**config.mk**
```make
export PLATFORM = ihp-sg13g2
export DESIGN_NAME = serpent_round_sched
export DESIGN_NICKNAME = d
export VERILOG_FILES = /design/src/rtl/serpent_pkg.sv /design/src/rtl/serpent_lt.sv /design/src/rtl/serpent_sbox_layer.sv /design/src/rtl/serpent_round_sched.sv
export SDC_FILE = /design/constraint.sdc
export NUM_CORES = 2
export LEC_CHECK = 0
export ABC_CLOCK_PERIOD_IN_PS = 5700
export BUFFER_PORTS_ARGS = -buffer_cell sg13g2_buf_1
export CELL_PAD_IN_SITES_DETAIL_PLACEMENT = 0
export CELL_PAD_IN_SITES_GLOBAL_PLACEMENT = 2
export CORE_AREA = 24 24 472 475
export CTS_CLUSTER_SIZE = 8
export DETAILED_ROUTE_END_ITERATION = 8
export DIE_AREA = 0 0 496 499
export MAX_ROUTING_LAYER = Metal4
export PLACE_DENSITY_LB_ADDON = 0.1
export SLEW_MARGIN = 20
export SYNTH_ARGS = -nofsm -noshare
export SYNTH_HDL_FRONTEND = slang
export SYNTH_SLANG_ARGS = --single-unit
```
**constraint.sdc**
```tcl
create_clock -name i_clk -period 5.7 [get_ports i_clk]
set_input_delay 0.855 -clock i_clk [delete_from_list [all_inputs] [get_ports i_clk]]
set_output_delay 0.855 -clock i_clk [all_outputs]
set_load 0.02 [all_outputs]
```
**src/rtl/serpent_pkg.sv**
```systemverilog
// Shared Serpent definitions: S-box tables, FSM encoding and the bitsliced S-box helper.
package serpent_pkg;

   localparam int ROUNDS     = 32;
   localparam int FINAL_KIDX = 32;

   typedef enum logic [1:0] {
      ST_IDLE  = 2'd0,
      ST_ROUND = 2'd1,
      ST_FINAL = 2'd2,
      ST_DONE  = 2'd3
   } state_t;

   // 32-bit rotate left by a constant amount (1..31).
   function automatic logic [31:0] rotl32(input logic [31:0] x, input int n);
      return (x << n) | (x >> (32 - n));
   endfunction

   // One Serpent S-box lookup; each table row lists entries 0..15 from the MSB down.
   function automatic logic [3:0] sbox_lookup(input logic [2:0] box, input logic [3:0] x);
      logic [63:0] row;
      case (box)
         3'd0:    row = 64'h38F1A65BED42709C;
         3'd1:    row = 64'hFC27905A1BE86D34;
         3'd2:    row = 64'h86793CAFD1E40B52;
         3'd3:    row = 64'h0FB8C963D124A75E;
         3'd4:    row = 64'h1F83C0B6254A9E7D;
         3'd5:    row = 64'hF52B4A9C03E8D671;
         3'd6:    row = 64'h72C5846BE91FD3A0;
         default: row = 64'h1DF0E82B74CA9356;
      endcase
      return row[(6'd60 - {x, 2'b00}) +: 4];
   endfunction

   // Bitsliced S-box: bit i of X0..X3 forms nibble {X3,X2,X1,X0}, result written back in place.
   function automatic logic [127:0] sbox_apply(input logic [2:0] box, input logic [127:0] blk);
      logic [31:0] x0, x1, x2, x3;
      logic [31:0] y0, y1, y2, y3;
      logic [3:0]  s;
      x0 = blk[127:96];
      x1 = blk[95:64];
      x2 = blk[63:32];
      x3 = blk[31:0];
      y0 = '0;
      y1 = '0;
      y2 = '0;
      y3 = '0;
      for (int i = 0; i < 32; i++) begin
         s     = sbox_lookup(box, {x3[i], x2[i], x1[i], x0[i]});
         y0[i] = s[0];
         y1[i] = s[1];
         y2[i] = s[2];
         y3[i] = s[3];
      end
      return {y0, y1, y2, y3};
   endfunction

endpackage

```
**src/rtl/serpent_lt.sv**
```systemverilog
// Serpent linear transform on four 32-bit words, X0 in the top word.
module serpent_lt
   import serpent_pkg::*;
(
   input  logic [127:0] i_data,
   output logic [127:0] o_data
);

   logic [31:0] x0, x1, x2, x3;

   // Rotate/xor mixing network, evaluated in the standard step order.
   always_comb begin
      x0 = i_data[127:96];
      x1 = i_data[95:64];
      x2 = i_data[63:32];
      x3 = i_data[31:0];
      x0 = rotl32(x0, 13);
      x2 = rotl32(x2, 3);
      x1 = x1 ^ x0 ^ x2;
      x3 = x3 ^ x2 ^ (x0 << 3);
      x1 = rotl32(x1, 1);
      x3 = rotl32(x3, 7);
      x0 = x0 ^ x1 ^ x3;
      x2 = x2 ^ x3 ^ (x1 << 7);
      x0 = rotl32(x0, 5);
      x2 = rotl32(x2, 22);
      o_data = {x0, x1, x2, x3};
   end

endmodule

```
**src/rtl/serpent_sbox_layer.sv**
```systemverilog
// Combinational bitsliced S-box layer over a full 128-bit block.
module serpent_sbox_layer
   import serpent_pkg::*;
(
   input  logic [127:0] i_data,
   input  logic [2:0]   i_sel,
   output logic [127:0] o_data
);

   // Apply the selected S-box to all 32 bit columns.
   always_comb begin
      o_data = sbox_apply(i_sel, i_data);
   end

endmodule

```
**src/rtl/serpent_round_sched.sv**
```systemverilog
// Iterative Serpent-128 encryptor: one round per cycle on a shared datapath,
// round keys fetched by index from an external same-cycle key store.
//
// Handshakes: a transfer happens on a rising edge where valid and ready are both
// high. o_ready is high only in IDLE; o_valid/o_data are held stable in DONE until
// i_ready is seen, and the producer side never withdraws a valid it has raised.
module serpent_round_sched
   import serpent_pkg::*;
#(
   parameter int KIDX_W = 6
) (
   input  logic              i_clk,
   input  logic              i_rst_n,
   input  logic              i_valid,
   output logic              o_ready,
   input  logic [127:0]      i_data,
   output logic [KIDX_W-1:0] o_rkey_idx,
   input  logic [127:0]      i_rkey,
   output logic              o_valid,
   input  logic              i_ready,
   output logic [127:0]      o_data,
   output logic              o_busy,
   output logic [1:0]        o_state
);

   state_t            state;
   logic [KIDX_W-1:0] rnd;
   logic [127:0]      blk;
   logic [127:0]      mixed;
   logic [127:0]      sbox_out;
   logic [127:0]      lt_out;

   // Key mix feeds both the S-box layer and the final whitening step.
   always_comb begin
      mixed = blk ^ i_rkey;
   end

   serpent_sbox_layer u_sbox (
      .i_data (mixed),
      .i_sel  (rnd[2:0]),
      .o_data (sbox_out)
   );

   serpent_lt u_lt (
      .i_data (sbox_out),
      .o_data (lt_out)
   );

   // Key index follows the round counter; the final whitening key sits after the last round.
   always_comb begin
      case (state)
         ST_ROUND: o_rkey_idx = rnd;
         ST_FINAL: o_rkey_idx = KIDX_W'(FINAL_KIDX);
         default:  o_rkey_idx = '0;
      endcase
   end

   // Status outputs decode straight from the state register.
   always_comb begin
      o_ready = (state == ST_IDLE);
      o_valid = (state == ST_DONE);
      o_busy  = (state == ST_ROUND) || (state == ST_FINAL);
      o_state = state;
      o_data  = blk;
   end

   // Control FSM, round counter and block register.
   always_ff @(posedge i_clk or negedge i_rst_n) begin
      if (!i_rst_n) begin
         state <= ST_IDLE;
         rnd   <= '0;
         blk   <= '0;
      end else begin
         case (state)
            ST_IDLE: begin
               if (i_valid) begin
                  blk   <= i_data;
                  rnd   <= '0;
                  state <= ST_ROUND;
               end
            end
            ST_ROUND: begin
               // The last round skips the linear transform.
               if (rnd == KIDX_W'(ROUNDS - 1)) begin
                  blk   <= sbox_out;
                  rnd   <= KIDX_W'(ROUNDS);
                  state <= ST_FINAL;
               end else begin
                  blk <= lt_out;
                  rnd <= rnd + KIDX_W'(1);
               end
            end
            ST_FINAL: begin
               blk   <= mixed;
               state <= ST_DONE;
            end
            default: begin
               if (i_ready) begin
                  state <= ST_IDLE;
               end
            end
         endcase
      end
   end

endmodule

```
==> impl_metrics.tcl <==
set metrics [dict create \
    status "complete, but fails checks" \
    violations "max-fanout violations" \
    cts_sinks 136 \
    startpoint_type "flip-flop" \
    vias 62830 \
    setup_viol 0 \
    nNetsFinal 8209 \
    gr-total-overflow 0 \
    endpoint_kind "flip-flop" \
    clockBufferDepth 3 \
    synth_cell_types 39 \
    wl_mm 379.3 \
    cts_root_buffer "buf_16" \
    finish.instance_area_um2 82430 \
    start_util 0.4185 \
    avgRoutedWirePerCell_um 47.67 \
    grt_max_degree 17 \
    place.gp.congestion 0.7800 \
    num_tap_cells 0 \
    h-tree-depth 5 \
    insertion_delay_ns 0.31 \
    syn_nets 7659 \
    placed_area_um2 80150 \
    antenna_left 0 \
    cts_hold_buffers 0 \
    viasPerCell 7.896 \
    cp_max_fo 8 \
    die_w_um 496 \
    die_h_um 499 \
    dp_hpwl_mm 313.7 \
    wl_metal3_mm 200.5 \
    grt_pass1_wl_mm 521.6 \
    wl_metal4_mm 31.54 \
    area_delta_synth_final_pct -1.406 \
    fin_crit_sh 0.7565 \
    finalClockSkew_ns 0.01340 \
    dr.pass1.iters 6 \
    drc 0 \
    yosys_register_bits 136 \
    fin_setup_tns_ns 0 \
    die-area_um2 247500 \
    period_minus_slack_ns 4.312 \
    cts_tree "built" \
    layout_commonest_cell "buf_1" \
    arrival_ns 4.49 \
    fmax_ghz 0.2319 \
    cts_setup_buffers 0 \
    num_rows 118 \
    max_cap_viol_count 0 \
    required_ns 5.88 \
    antenna_found_initial 0 \
    setup.worst_path.class "reg2reg" \
    tightest_slew_ns 1.156 \
    layout-drive-gt1-share 0.01483 \
    synth.avg_cell_area_um2 11.30 \
    grt_pass1_vias 58880 \
    grt.total_usage 0.2608 \
    core_area_um2 199800 \
    cts-buffers-inserted 49 \
    hold_viol 0 \
    final_cell_mix "buf_1 (1,613), o21ai_1 (1,020), a21oi_1 (764), nor2_1 (757), nand2_1 (617)" \
    cts_resized 0 \
    hp-class "reg2reg" \
    maxSlewHeadroom 0.5389 \
    yosysSeqAreaShare 0.07970 \
    fin_util 0.4127 \
    io_pins 399 \
    io_buffer_count 398 \
    synth_ff_type "dfrbpq_1" \
    clk_pin_slew_ns 0.02 \
    rsz0062_at_grt "no" \
    drtIter0Drc 7403 \
    synth_area_um2 83610 \
    synth_cells 7399 \
    ys_warn_count 1 \
    slew_violations 0 \
    drv_fanout 1 \
    wl_metal2_mm 147.2 \
]
[metrics by stage]
step / std cells / hold WS, ns / setup WS (ns)
3_3_place_gp: 7898 / 0.3188 / 1.628
2_1_floorplan: 7399 / 0.3430 / 3.145
4_1_cts: 7955 / 0.3341 / 1.622
3_5_place_dp: 7898 / 0.3234 / 1.592
5_1_grt: 7955 / 0.3539 / 1.255
6_report: 7957 / 0.3404 / 1.388
[cells by family (layout without fill, tap and decap cells)]
| kind of cell | after synthesis | in the layout | synth area share |
|---|---|---|---|
| AOI/OAI and AO/OA | 2644 | 2644 | 0.3239 |
| muxes | 159 | 159 | 0.03547 |
| xor gates and xnor gates | 627 | 627 | 0.1089 |
| other | 0 | 2 | 0 |
| DFF | 136 | 136 | 0.07970 |
| and+or+nand+nor | 2566 | 2566 | 0.2598 |
| buffers and inverters | 1267 | 1823 | 0.1922 |
[final cells by class]
type,count,area (um2)
Fill cell,13780,117300
Multi-Input combinational cell,5996,60870
Timing Repair Buffer,1630,11870
Sequential cell,136,6662
Clock buffer,49,2223
Inverter,136,751.2
Clock inverter,8,43.55
Antenna cell,2,10.89
[registers in the layout, indices dropped and copies added (netlist names)]
name,flops
o_data,128
rnd,6
o_state,2
[worst max-delay path, stage by stage, from the launching register on]
cell and delay (ns):
dfrbpq_1 0.29, buf_1 0.20, buf_1 0.16, buf_1 0.21
inv_4 0.08, buf_1 0.16, buf_1 0.21, buf_1 0.22
buf_1 0.20, buf_1 0.19, nand3_1 0.07, a21o_1 0.12
nand4_1 0.19, a221oi_1 0.20, a21o_1 0.37, xor2_1 0.46
xnor2_1 0.32, xnor2_1 0.28, a21oi_1 0.16, a21oi_1 0.09
[metal layers]
metal   global-route usage  vias up  part of all wire
Metal5                   -        -                 0
Metal3              0.3613     4357              0.53
Metal4            0.005831        0             0.083
Metal1                   -    27500                 -
Metal2              0.3924    30970              0.39
[synth_stat cells (16+ instances only)]
cell type,n,area share
a21o_1,130,0.020
a21oi_1,764,0.083
a221oi_1,358,0.062
a22oi_1,369,0.048
and2_1,31,0.0034
and3_1,17,0.0026
and4_1,18,0.0031
buf_1,201,0.017
buf_2,377,0.041
buf_4,323,0.056
buf_8,215,0.061
dfrbpq_1,136,0.080
inv_1,132,0.0086
mux2_1,155,0.034
nand2_1,617,0.054
nand2b_1,85,0.0092
nand3_1,380,0.041
nand3b_1,23,0.0035
nand4_1,125,0.016
nor2_1,757,0.066
nor2_2,27,0.0035
nor2b_1,20,0.0022
nor3_1,299,0.032
nor4_1,73,0.0095
o21ai_1,1020,0.11
or2_1,35,0.0038
or3_1,25,0.0038
or4_1,16,0.0028
xnor2_1,446,0.077
xor2_1,181,0.031
[worst paths after layout]
path / to / cells past startpoint / start / slack [ns]
worst max register to register: o_data[61]$_DFFE_PN0P_ / 19 / rnd[2]$_DFFE_PN0P_ / 1.39
min in group asynchronous: o_data[39]$_DFFE_PN0P_ / 1 / i_rst_n / 1.10
worst min-delay path: o_data[23]$_DFFE_PN0P_ / 2 / o_data[23]$_DFFE_PN0P_ / 0.34
max in group asynchronous: o_state[0]$_DFFE_PN0P_ / 5 / i_rst_n / 3.53
worst max-delay path: o_data[61]$_DFFE_PN0P_ / 19 / rnd[2]$_DFFE_PN0P_ / 1.39
worst min register to register: o_data[23]$_DFFE_PN0P_ / 2 / o_data[23]$_DFFE_PN0P_ / 0.34
Power is left out: the tool's default activity adds up to more than one toggle a clock period on the data nets, which glitch-free logic cannot reach.
